File: src/rtl/fm_pkg.sv
// Shared FM types: message width and the signed message word used by the
// interpolator and the FM modulator's message port.
package fm_pkg;

  localparam int MSG_W = 8;

  typedef logic signed [MSG_W-1:0] msg_t;

endpackage

File: src/rtl/fm_msg_fifo.sv
// Small synchronous FIFO for incoming message samples; no push-to-pop bypass,
// so a pop on an empty FIFO never sees a same-cycle push.
module fm_msg_fifo
  import fm_pkg::*;
#(
  parameter int FIFO_DEPTH_LOG2 = 2
) (
  input  logic                     clk,
  input  logic                     reset,
  input  logic                     push,
  input  msg_t                     push_data,
  input  logic                     pop,
  output msg_t                     pop_data,
  output logic                     full,
  output logic                     empty,
  output logic [FIFO_DEPTH_LOG2:0] level
);

  localparam int DEPTH = 1 << FIFO_DEPTH_LOG2;
  localparam logic [FIFO_DEPTH_LOG2-1:0] PTR_ONE  = FIFO_DEPTH_LOG2'(1);
  localparam logic [FIFO_DEPTH_LOG2:0]   LVL_ONE  = {{FIFO_DEPTH_LOG2{1'b0}}, 1'b1};
  localparam logic [FIFO_DEPTH_LOG2:0]   LVL_FULL = {1'b1, {FIFO_DEPTH_LOG2{1'b0}}};

  msg_t                       mem [DEPTH];
  logic [FIFO_DEPTH_LOG2-1:0] wr_ptr;
  logic [FIFO_DEPTH_LOG2-1:0] rd_ptr;
  logic                       do_push;
  logic                       do_pop;

  assign full     = (level == LVL_FULL);
  assign empty    = (level == '0);
  assign do_push  = push & ~full;
  assign do_pop   = pop & ~empty;
  assign pop_data = mem[rd_ptr];

  // storage is not reset; only pointers and level define validity
  always_ff @(posedge clk) begin
    if (do_push) begin
      mem[wr_ptr] <= push_data;
    end
  end

  always_ff @(posedge clk) begin
    if (!reset) begin
      wr_ptr <= '0;
      rd_ptr <= '0;
      level  <= '0;
    end else begin
      if (do_push) begin
        wr_ptr <= wr_ptr + PTR_ONE;
      end
      if (do_pop) begin
        rd_ptr <= rd_ptr + PTR_ONE;
      end
      case ({do_push, do_pop})
        2'b10:   level <= level + LVL_ONE;
        2'b01:   level <= level - LVL_ONE;
        default: level <= level;
      endcase
    end
  end

endmodule

File: src/rtl/fm_message_interp.sv
// Message feeder for the FM modulator: buffers low-rate samples and spreads each
// over 2**RATE_LOG2 clocks. Define FM_MSG_INTERP_EN for linear interpolation;
// otherwise zero-order hold.
module fm_message_interp
  import fm_pkg::*;
#(
  parameter int RATE_LOG2       = 8,
  parameter int FIFO_DEPTH_LOG2 = 2
) (
  input  logic                     clk,
  input  logic                     reset,
  input  logic                     enable,
  input  msg_t                     s_data,
  input  logic                     s_valid,
  output logic                     s_ready,
  output msg_t                     message,
  output logic                     underrun,
  output logic [FIFO_DEPTH_LOG2:0] fifo_level
);

  localparam logic [RATE_LOG2-1:0] PHASE_ONE = RATE_LOG2'(1);

  logic                 alive;
  logic                 full;
  logic                 empty;
  msg_t                 head;
  logic [RATE_LOG2-1:0] phase;
  msg_t                 cur;
  logic                 boundary;
  logic                 pop;
  msg_t                 msg_next;

  // s_ready stays low through reset and rises on the first cycle after release
  always_ff @(posedge clk) begin
    if (!reset) begin
      alive <= 1'b0;
    end else begin
      alive <= 1'b1;
    end
  end

  assign s_ready  = alive & ~full;
  assign boundary = enable & (phase == '1);
  assign pop      = boundary & ~empty;

  fm_msg_fifo #(
    .FIFO_DEPTH_LOG2(FIFO_DEPTH_LOG2)
  ) u_fifo (
    .clk      (clk),
    .reset    (reset),
    .push     (s_valid & s_ready),
    .push_data(s_data),
    .pop      (pop),
    .pop_data (head),
    .full     (full),
    .empty    (empty),
    .level    (fifo_level)
  );

  always_ff @(posedge clk) begin
    if (!reset) begin
      phase    <= '0;
      cur      <= '0;
      message  <= '0;
      underrun <= 1'b0;
    end else begin
      underrun <= boundary & empty;
      if (enable) begin
        phase   <= phase + PHASE_ONE;
        message <= msg_next;
      end
      if (pop) begin
        cur <= head;
      end
    end
  end

`ifdef FM_MSG_INTERP_EN
  localparam int PW = MSG_W + 1 + RATE_LOG2;

  msg_t                  prev;
  logic signed [MSG_W:0] diff;
  logic signed [PW-1:0]  prod;

  // on an empty boundary prev catches up with cur, so the output goes flat
  always_ff @(posedge clk) begin
    if (!reset) begin
      prev <= '0;
    end else if (boundary) begin
      prev <= cur;
    end
  end

  // result lies between prev and cur, so modulo-256 arithmetic is exact
  always_comb begin
    diff     = {cur[MSG_W-1], cur} - {prev[MSG_W-1], prev};
    prod     = PW'(diff) * $signed(PW'({1'b0, phase}));
    msg_next = prev + msg_t'(prod >>> RATE_LOG2);
  end
`else
  assign msg_next = cur;
`endif

endmodule

File: config.mk
export PLATFORM = ihp-sg13g2
export DESIGN_NAME = fm_message_interp
export DESIGN_NICKNAME = d
export VERILOG_FILES = /design/src/rtl/fm_pkg.sv /design/src/rtl/fm_msg_fifo.sv /design/src/rtl/fm_message_interp.sv
export SDC_FILE = /design/constraint.sdc
export NUM_CORES = 1
export LEC_CHECK = 0
export BUFFER_PORTS_ARGS = -buffer_cell sg13g2_buf_2
export CAP_MARGIN = 15
export CORE_UTILIZATION = 45
export DETAILED_ROUTE_END_ITERATION = 6
export GPL_ROUTABILITY_DRIVEN = 0
export HOLD_SLACK_MARGIN = 0.08
export PLACE_DENSITY = 0.68
export SETUP_SLACK_MARGIN = 0.15
export SKIP_LAST_GASP = 1
export SYNTH_ARGS = -nofsm -noshare
export SYNTH_HDL_FRONTEND = slang
export SYNTH_SLANG_ARGS = --single-unit
File: constraint.sdc
create_clock -name clk -period 1.6 [get_ports clk]
set_input_delay 0.16 -clock clk [delete_from_list [all_inputs] [get_ports clk]]
set_output_delay 0.16 -clock clk [all_outputs]
set_load 0.005 [all_outputs]
==> results.ini, run 1 <==
[outcome]
outcome=complete, but fails checks
failed_checks=max-fanout violations

[clock_tree]
cts_buffers=17
worst_skew_pair.late_latency_ps=330
clock_transition_at_the_registers_of_the_reported_paths_ps=30
clock-root-buffer=sg13g2_buf_4
clkSinkCount=65
clockBufferDepth=2
htree_num_levels=4
cts_tree=built

[synthesis]
ys.warnings.count=1
syn-instance-count=232
synth_top_cell_by_area=sg13g2_dfrbpq_1
seq_area_frac_synth=0.6012
netlist_area_um2=5296
synth.most_common_cell=sg13g2_dfrbpq_1
post_synth_most_frequent_cells=sg13g2_dfrbpq_1 (65), sg13g2_mux2_1 (33), sg13g2_nand2_1 (23), sg13g2_a21oi_1 (18), sg13g2_nor2_1 (18)
post_synth_num_cell_types=31
synth_top_area_frac=0.6012
synth_seq_cells=65
ys_top_cells_by_area=sg13g2_dfrbpq_1 (60%), sg13g2_mux2_1 (11%), sg13g2_mux4_1 (5.8%)
synth-main-ff-cell=sg13g2_dfrbpq_1
postSynthAreaPerCell_um2=22.83

[critical_path]
cpMostUsedCell=sg13g2_buf_2
crit_fanout=7
timing.critical_path.buf_inv=3
worstPathRequired_ps=1810
slowest_delay_ps=340
startpoint_types=input port
crit_arrival_ps=1530
path_delay_family=simple AND/OR/NAND/NOR gates
worstSetupPathType=in -> reg
crit_chain=dlygate4sd3_1, buf_2, nand4_1, nor4_2, buf_2, nand2_1, xor2_1, nor2_1
critPathCaptureType=flip-flop
critical_path_top_delay_cell=sg13g2_dlygate4sd3_1

[timing]
finalSetupTns_ps=0
slew_headroom=0.8705
grt_setup_unrepaired=false
timing.clock.skew_ps=2.860
timing_worst_slew_pin_value_ps=324.8
fanout_violations=1
timing.final.crit_share=0.8227
setup_viol_count_final=0
hold_viol_final=0
max_freq_mhz=759.7
final_period_minus_worst_setup_slack_ps=1316
number_of_max_slew_violations_in_the_final_report=0

[global_routing]
grt.total_usage=0.05492
wire_length_of_the_first_global_routing_pass_um=12260
grt_overflow_total=0
pin_count_of_the_biggest_net_entering_global_routing=17
grt_pass1_vias=2060
antenna_found_initial=0

[floorplan]
floorplan_row_count=28
design.portCount=25
num_tap_cells=0
core-area_um2=11430
initial_util=0.4633
total_die_area_um2=20590
die_height_um=143.5
die_w_um=143.5

[pwr]
power.ir.vdd_worst_mv=7.262
power.static_leakage_nw=331.9
power.density_nw_per_um2=597.7

[placed_design]
io_buffers=24
place_inst=322
postPlaceCellArea_um2=5953
dpl.hpwl_um=5312

[route]
detailroute.via_count=1869
detailedRoute.firstIterationViolations=79
drt-vias-per-instance=5.093
routed_wl_um=7439
route.antenna.remaining_nets=0
avgRoutedWirePerCell_um=20.27
drt_first_pass_iters=4
drt_drc_violations_left=0

[finish]
antenna_cells=0
multiInputGateArea_um2=1952
layout.nets=366
final_area_um2=6644
drive_gt1_frac=0.1390
finish.cell_count_without_fillers=367
layout.area.seq_um2=3184
filler_cell_count=616
synthToLayoutAreaGrowth_pct=25.45

[run]
max-cap-violations=0

[worst_hold_path]
worst_hold_path_type=in -> reg

cell usage in the layout (no fill, tap or decap), types with 7 or more instances in the layout:
cell / netlist / final
sg13g2_nand2_1: 23 / 23
sg13g2_tiehi: 1 / 65
sg13g2_inv_1: 4 / 19
sg13g2_nand2b_1: 16 / 16
sg13g2_mux2_1: 33 / 33
sg13g2_xnor2_1: 7 / 7
sg13g2_buf_2: 2 / 27
sg13g2_buf_8: 2 / 17
sg13g2_dlygate4sd3_1: 0 / 10
sg13g2_a21oi_1: 18 / 18
sg13g2_mux4_1: 8 / 8
sg13g2_buf_1: 7 / 11
sg13g2_xor2_1: 7 / 7
sg13g2_nor2_1: 18 / 18
sg13g2_dfrbpq_1: 65 / 65
through the flow:
stage / power (mW) / hold slack [ps] / util / setup WS (ps)
after floorplan: 2.655 / 192.2 / - / 427.8
after global placement: 2.716 / 282.9 / 0.5208 / 251.0
after detailed placement: 2.722 / 281.0 / 0.5208 / 193.4
after CTS: 4.002 / 165.9 / 0.5765 / 181.8
after global routing: 4.128 / 160.8 / 0.5813 / 184.4
final: 3.971 / 185.3 / 0.5813 / 283.7
metal layers:
metal	wire (um)	global-route usage	vias up
Metal5	0	0	-
Metal4	46	0	0
Metal3	3373	0.09255	7
Metal2	4019	0.1313	810
Metal1	-	-	1052
area by class of cell:
cell class	count	share of cell area
Multi-Input combinational cell	150	0.2938
Clock buffer	17	0.05898
Sequential cell	65	0.4792
Clock inverter	15	0.01229
Timing Repair Buffer	51	0.08138
Tie cell	65	0.07100
Inverter	4	0.003277
power by group:
part	internal, mW	total (mW)	switching, mW
combinational	0.152	0.237	0.0845
clock	0.781	1.25	0.472
sequential	2.42	2.48	0.0618
total	3.35	3.97	0.618
cells by family after synthesis:
group / after synthesis / share of synthesized area
simple gates: 73 / 0.1185
flops: 65 / 0.6012
mux: 42 / 0.1744
compound gates: 21 / 0.03733
buf+inv: 16 / 0.02878
xor+xnor: 14 / 0.03837
other cells: 1 / 0.001370
repair_timing:
action	4_1_cts	5_1_grt
hold buffers	10	0
hold endpoints to repair	34	0
resized for setup	0	1
setup buffers	0	3
setup endpoints to repair	0	28
sequential cells by signal, indices dropped and copies added (netlist names):
name	flops
u_fifo.mem	32
cur	8
message	8
phase	8
u_fifo.level	3
u_fifo.rd_ptr	2
u_fifo.wr_ptr	2
alive	1
underrun	1
worst reg2reg max path, stage delays in order (launching register included):
cell and delay [ps]:
sg13g2_dfrbpq_1 230, sg13g2_nand3_1 140, sg13g2_nor4_2 330, sg13g2_buf_2 180
sg13g2_nand2_1 70, sg13g2_xor2_1 110, sg13g2_nor2_1 70
path summary, 6_finish.rpt:
check	from	to	slack (ps)	depth (start not counted)
worst min-delay path	s_valid	u_fifo.wr_ptr[0]$_SDFFE_PN0P_	190	5
worst max-delay path	enable	u_fifo.rd_ptr[1]$_SDFFE_PN0P_	280	8
worst max register to register	phase[5]$_SDFFE_PN0P_	u_fifo.rd_ptr[1]$_SDFFE_PN0P_	350	6
worst min register to register	cur[7]$_SDFFE_PN0P_	message[7]$_SDFFE_PN0P_	300	2
(Power assumes the default switching activity.)
==> run 2, diff against run 1 <==
PLACE_DENSITY = 0.71   (was 0.68)
clock period = 1.1 ns   (was 1.6 ns; I/O delays follow)
==> results.ini, run 2 (synthesis gave the netlist of run 1 again) <==
[finish]
layout.nets=401  ; +9.6%
synthToLayoutAreaGrowth_pct=34.22
largest_register=u_fifo.mem
finish.utilization=0.6219  ; +0.04064
largest_reg_flops=32  ; unchanged
layout.cells.most_common=sg13g2_tiehi
antenna_cells=0  ; unchanged
mostFrequentLayoutCells=sg13g2_tiehi (65), sg13g2_dfrbpq_1 (58), sg13g2_mux2_1 (33), sg13g2_buf_1 (33), sg13g2_buf_2 (31)
drive_gt1_frac=0.2214  ; +0.08243

[clock_tree]
htree_num_levels=4  ; unchanged
worst_skew_pair.late_latency_ps=330  ; about the same
clock-root-buffer=sg13g2_buf_4
cts_tree=built
clkSinkCount=65  ; unchanged
cts_buffers=17  ; unchanged
clockBufferDepth=2  ; unchanged
clock_transition_at_the_registers_of_the_reported_paths_ps=30  ; about the same

[timing]
final.setup.worst_slack_ps=9.918  ; -273.7 ps
grt_setup_unrepaired=true
final_period_minus_worst_setup_slack_ps=1090
number_of_max_slew_violations_in_the_final_report=0  ; unchanged
max_freq_mhz=917.4
timing.clock.skew_ps=4.561  ; +1.701 ps
slew_headroom=0.9231  ; +0.05258
hold_viol_final=0  ; unchanged
timing_worst_slew_pin_value_ps=192.9  ; -131.8 ps
fanout_violations=1  ; unchanged
timing.final.crit_share=0.9910
setup_viol_count_final=0  ; unchanged
finalSetupTns_ps=0  ; unchanged

[route]
drt-metal2-wl_um=4724  ; +18%
drt_first_pass_iters=4  ; unchanged
detailedRoute.firstIterationViolations=111  ; +41%
avgRoutedWirePerCell_um=20.67  ; +2.0%
drt-vias-per-instance=5.045  ; -0.94%
wl_metal3_um=3484  ; +3.3%
drt_drc_violations_left=0  ; unchanged
routed_wl_um=8309  ; +12%
routed-wl-metal4_um=100  ; +120%
route.antenna.remaining_nets=0  ; unchanged
detailroute.via_count=2028  ; +8.5%

[run]
max-cap-violations=0  ; unchanged

[outcome]
failed_checks=max-fanout violations
outcome=complete, but fails checks

[global_routing]
grt.total_usage=0.05844  ; +0.003525
grt_overflow_total=0  ; unchanged
grt_pass1_vias=2121  ; +3.0%
pin_count_of_the_biggest_net_entering_global_routing=17  ; unchanged
wire_length_of_the_first_global_routing_pass_um=12870  ; +5.0%
antenna_found_initial=0  ; unchanged

[floorplan]
die_w_um=143.5  ; unchanged
initial_util=0.4633  ; unchanged
floorplan_row_count=28  ; unchanged
total_die_area_um2=20590  ; unchanged
core-area_um2=11430  ; unchanged
num_tap_cells=0  ; unchanged
die_height_um=143.5  ; unchanged
design.portCount=25  ; unchanged

[pwr]
power.density_nw_per_um2=819.4  ; +37%
power.ir.vdd_worst_mv=8.346  ; +15%
power.static_leakage_nw=315.2  ; -5.0%
report.power.total_mw=5.825  ; +47%

[critical_path]
worstSetupPathType=reg -> reg
startpoint_types=flip-flop
cpMostUsedCell=sg13g2_buf_4
critPathCaptureType=flip-flop
crit_arrival_ps=1290  ; -240 ps
worstPathRequired_ps=1300  ; -510 ps
crit_fanout=7  ; unchanged
critical_path_top_delay_cell=sg13g2_dfrbpq_2
slowest_delay_ps=180  ; -160 ps
crit_chain=nand4_1, buf_4, nor4_2, buf_4, buf_8, nand2_2, a21oi_1

[placed_design]
io_buffers=24  ; unchanged
dpl.hpwl_um=5438  ; +2.4%
dp_slack_ps=2.977  ; -190.4 ps

[worst_hold_path]
worst_hold_path_type=in -> reg

run 2: stage by stage:
step | hold WS (ps) | cells | instance area [um^2]
final | 139.3 | 402 | 7109
after global routing | 142.8 | 402 | 7109
after CTS | 129.8 | 396 | 7024
after detailed placement | 220.3 | 341 | 6211
after global placement | 222.0 | 341 | 6211
after floorplan | 142.2 | 296 | 5839
run 2: cell type report:
cell class	instances	area, um^2
clock buffers	17	391.9
clock inverters	15	81.65
fillers	576	4322
inverters	4	23.59
multi-input cells	150	2028
flip-flops and latches	65	3197
tie cells	65	471.7
repair buffers	86	914.5
run 2: routing by layer:
layer | up-vias | track usage | share of wire
Metal2 | 884 | 0.1524 | 0.57
Metal3 | 20 | 0.08869 | 0.42
Metal5 | - | 0 | 0
Metal4 | 0 | 0 | 0.012
Metal1 | 1124 | - | -
run 2: path summary, 6_finish.rpt:
path                              start                      endpoint  slack [ps]  depth (start not counted)
setup reg to reg  phase[2]$_SDFFE_PN0P_           cur[2]$_SDFFE_PN0P_          10                          7
setup / recovery  phase[2]$_SDFFE_PN0P_           cur[2]$_SDFFE_PN0P_          10                          7
hold / removal                  s_valid  u_fifo.level[2]$_SDFFE_PN0P_         140                          5
hold reg to reg     cur[1]$_SDFFE_PN0P_       message[1]$_SDFFE_PN0P_         300                          2
run 2: what timing repair did:
item,in CTS,in global routing
hold buffers,11,0
setup buffers,12,6
gates resized for setup,15,10
pin swaps,14,10
endpoints found under the hold margin,36,0
gates cloned,0,0
setup endpoints to repair,48,59
run 2: power breakdown:
group          switching (mW)  internal, mW
clock network           0.694          1.14
logic                   0.144         0.242
registers              0.0851          3.52
run 2: worst max-delay path, delay by kind of cell, from the launching register on:
| family | cells | cell delay (ps) |
|---|---|---|
| simple gates | 3 | 320 |
| flops | 1 | 180 |
| compound gates | 1 | 90 |
| buf+inv | 3 | 370 |
==> run 3, diff against run 2 <==
CORE_UTILIZATION = 35   (was 45)
PLACE_DENSITY = 0.58   (was 0.71)
==> results.ini, run 3 (synthesis gave the netlist of run 1 again) <==
[critical_path]
crit_chain=nand4_1, buf_2, nor4_2, mux2_2, xor2_1, nor2_1
crit_arrival_ps=1370  ; +80 ps
slowest_delay_ps=230  ; +50 ps
startpoint_types=flip-flop
rr_worst_depth=6  ; -1
critical_path_top_delay_cell=sg13g2_mux2_2
worstPathRequired_ps=1310  ; about the same
worstSetupPathType=reg -> reg
crit_fanout=3  ; -4
critPathCaptureType=flip-flop

[floorplan]
floorplan_row_count=32  ; +14%
num_tap_cells=0  ; unchanged
die_height_um=158.0  ; +10%
design.portCount=25  ; unchanged
die_w_um=158.0  ; +10%
initial_util=0.3577  ; -0.1056
total_die_area_um2=24970  ; +21%
core-area_um2=14810  ; +30%

[worst_hold_path]
worst_hold_depth=4  ; -1
worst_hold_path_type=in -> reg

[pwr]
power.density_nw_per_um2=831.1  ; +1.4%
report.power.total_mw=5.837  ; +0.21%
power.static_leakage_nw=526.7  ; +67%
power.share.combinational=0.066  ; about the same
cellInternalPower_mw=4.896  ; -0.11%
power.ir.vdd_worst_mv=23.36  ; +180%
proportion_of_total_power_due_to_net_switching=0.1612  ; +0.002673
clock_power_share=0.315  ; about the same
power_switching_uw=940.7  ; +1.9%
power.sequential.fraction=0.619  ; about the same

[timing]
setup_viol_count_final=2  ; +2
fanout_violations=1  ; unchanged
timing.final.crit_share=1.051  ; +0.05964
final_period_minus_worst_setup_slack_ps=1156  ; +65.60 ps
timing.clock.skew_ps=4.619  ; +0.05821 ps
hold_slack_ps=108.2  ; -31.12 ps
slew_headroom=0.9206  ; -0.002508
final.setup.worst_slack_ps=-55.68  ; -65.60 ps
grt_setup_unrepaired=true
number_of_max_slew_violations_in_the_final_report=0  ; unchanged
max_freq_mhz=865.3  ; -5.7%
finalSetupTns_ps=-86.54  ; -86.54 ps
hold_viol_final=0  ; unchanged
timing_worst_slew_pin_value_ps=199.2  ; +6.289 ps

[global_routing]
pin_count_of_the_biggest_net_entering_global_routing=17  ; unchanged
grt_overflow_total=0  ; unchanged
antenna_found_initial=0  ; unchanged
grt_pass1_vias=2142  ; +0.99%
wire_length_of_the_first_global_routing_pass_um=13040  ; +1.3%
grt.total_usage=0.04765  ; -0.01079

[route]
avgRoutedWirePerCell_um=21.06  ; +1.9%
drt-vias-per-instance=4.992  ; -1.0%
routed-wl-metal4_um=84  ; -16%
detailedRoute.firstIterationViolations=66  ; -41%
detailroute.via_count=1967  ; -3.0%
routed_wl_um=8296  ; -0.16%
wl_metal3_um=3690  ; +5.9%
drt_first_pass_iters=4  ; unchanged
route.antenna.remaining_nets=0  ; unchanged
drt-metal2-wl_um=4521  ; -4.3%
drt_drc_violations_left=0  ; unchanged

[clock_tree]
cts_buffers=17  ; unchanged
clock_transition_at_the_registers_of_the_reported_paths_ps=30  ; about the same
clkSinkCount=65  ; unchanged
worst_skew_pair.late_latency_ps=330  ; about the same
clockBufferDepth=2  ; unchanged
clock-root-buffer=sg13g2_buf_4
cts_tree=built
htree_num_levels=4  ; unchanged

[outcome]
outcome=complete, but fails checks
failed_checks=max-fanout violations, negative setup slack

[finish]
mostFrequentLayoutCells=sg13g2_tiehi (65), sg13g2_dfrbpq_1 (57), sg13g2_mux2_1 (33)
drive_gt1_frac=0.2259  ; +0.004495
layout.cells.most_common=sg13g2_tiehi
layout.nets=393  ; -2.0%
synthToLayoutAreaGrowth_pct=32.61
largest_register=u_fifo.mem
final_area_um2=7024  ; -1.2%
antenna_cells=0  ; unchanged
largest_reg_flops=32  ; unchanged

[placed_design]
io_buffers=24  ; unchanged
postPlaceCellArea_um2=6140  ; -1.1%
dp_slack_ps=10.49  ; +7.510 ps
dpl.hpwl_um=5601  ; +3.0%

[run]
max-cap-violations=0  ; unchanged

run 3: changes by cell type in the layout (fill, tap and decap cells not counted), sizes merged:
cell,delta
dlygate4sd3,-2
buf,-6
run 3: area by class of cell:
| cell class | instances | area, um^2 |
|---|---|---|
| clock buffer | 17 | 391.9 |
| clock inverter | 15 | 81.65 |
| multi-input combinational | 150 | 2047 |
| sequential | 65 | 3199 |
| tie | 65 | 471.7 |
| inverter | 4 | 27.22 |
| timing repair buffer | 78 | 805.6 |
| fill | 859 | 7782 |
run 3: what timing repair did:
| item | in CTS | in global routing |
|---|---|---|
| hold endpoints to repair | 35 | 0 |
| pin swaps | 8 | 4 |
| hold buffers | 9 | 0 |
| gates resized for setup | 17 | 7 |
| endpoints found under the setup margin | 48 | 52 |
| setup buffers | 10 | 8 |
run 3: final timing paths:
| path | startpoint | slack (ps) | to |
|---|---|---|---|
| max | phase[1]$_SDFFE_PN0P_ | -60 | u_fifo.level[2]$_SDFFE_PN0P_ |
| min | enable | 110 | phase[0]$_SDFFE_PN0P_ |
| max reg2reg | phase[1]$_SDFFE_PN0P_ | -60 | u_fifo.level[2]$_SDFFE_PN0P_ |
| min reg2reg | cur[7]$_SDFFE_PN0P_ | 300 | cur[7]$_SDFFE_PN0P_ |
run 3: power by group through the flow:
stage	sequential [mW]	clock, mW	combinational (mW)
detailed placement	3.65	0	0.336
finish	3.61	1.84	0.386
global placement	3.65	0	0.329
floorplan	3.61	0	0.260
CTS	3.62	1.86	0.376
global route	3.63	1.98	0.426
run 3: through the flow:
step / std cells / utilization
after floorplan: 296 / -
after global placement: 335 / 0.4147
after detailed placement: 335 / 0.4147
after CTS: 386 / 0.4665
after global routing: 394 / 0.4744
final: 394 / 0.4744
run 3: per-layer routing:
| layer | track usage | vias up | part of all wire |
|---|---|---|---|
| Metal1 | - | 1100 | - |
| Metal2 | 0.1140 | 854 | 0.54 |
| Metal3 | 0.08012 | 13 | 0.44 |
| Metal4 | 0 | 0 | 0.010 |
| Metal5 | 0 | - | 0 |
run 3: critical path, delay by kind of cell, from the launching register on:
| family | cells | cell delay, ps |
|---|---|---|
| XOR/XNOR | 1 | 100 |
| buffers and inverters | 1 | 120 |
| flip-flops | 1 | 200 |
| multiplexers | 1 | 230 |
| AND/OR/NAND/NOR | 3 | 390 |
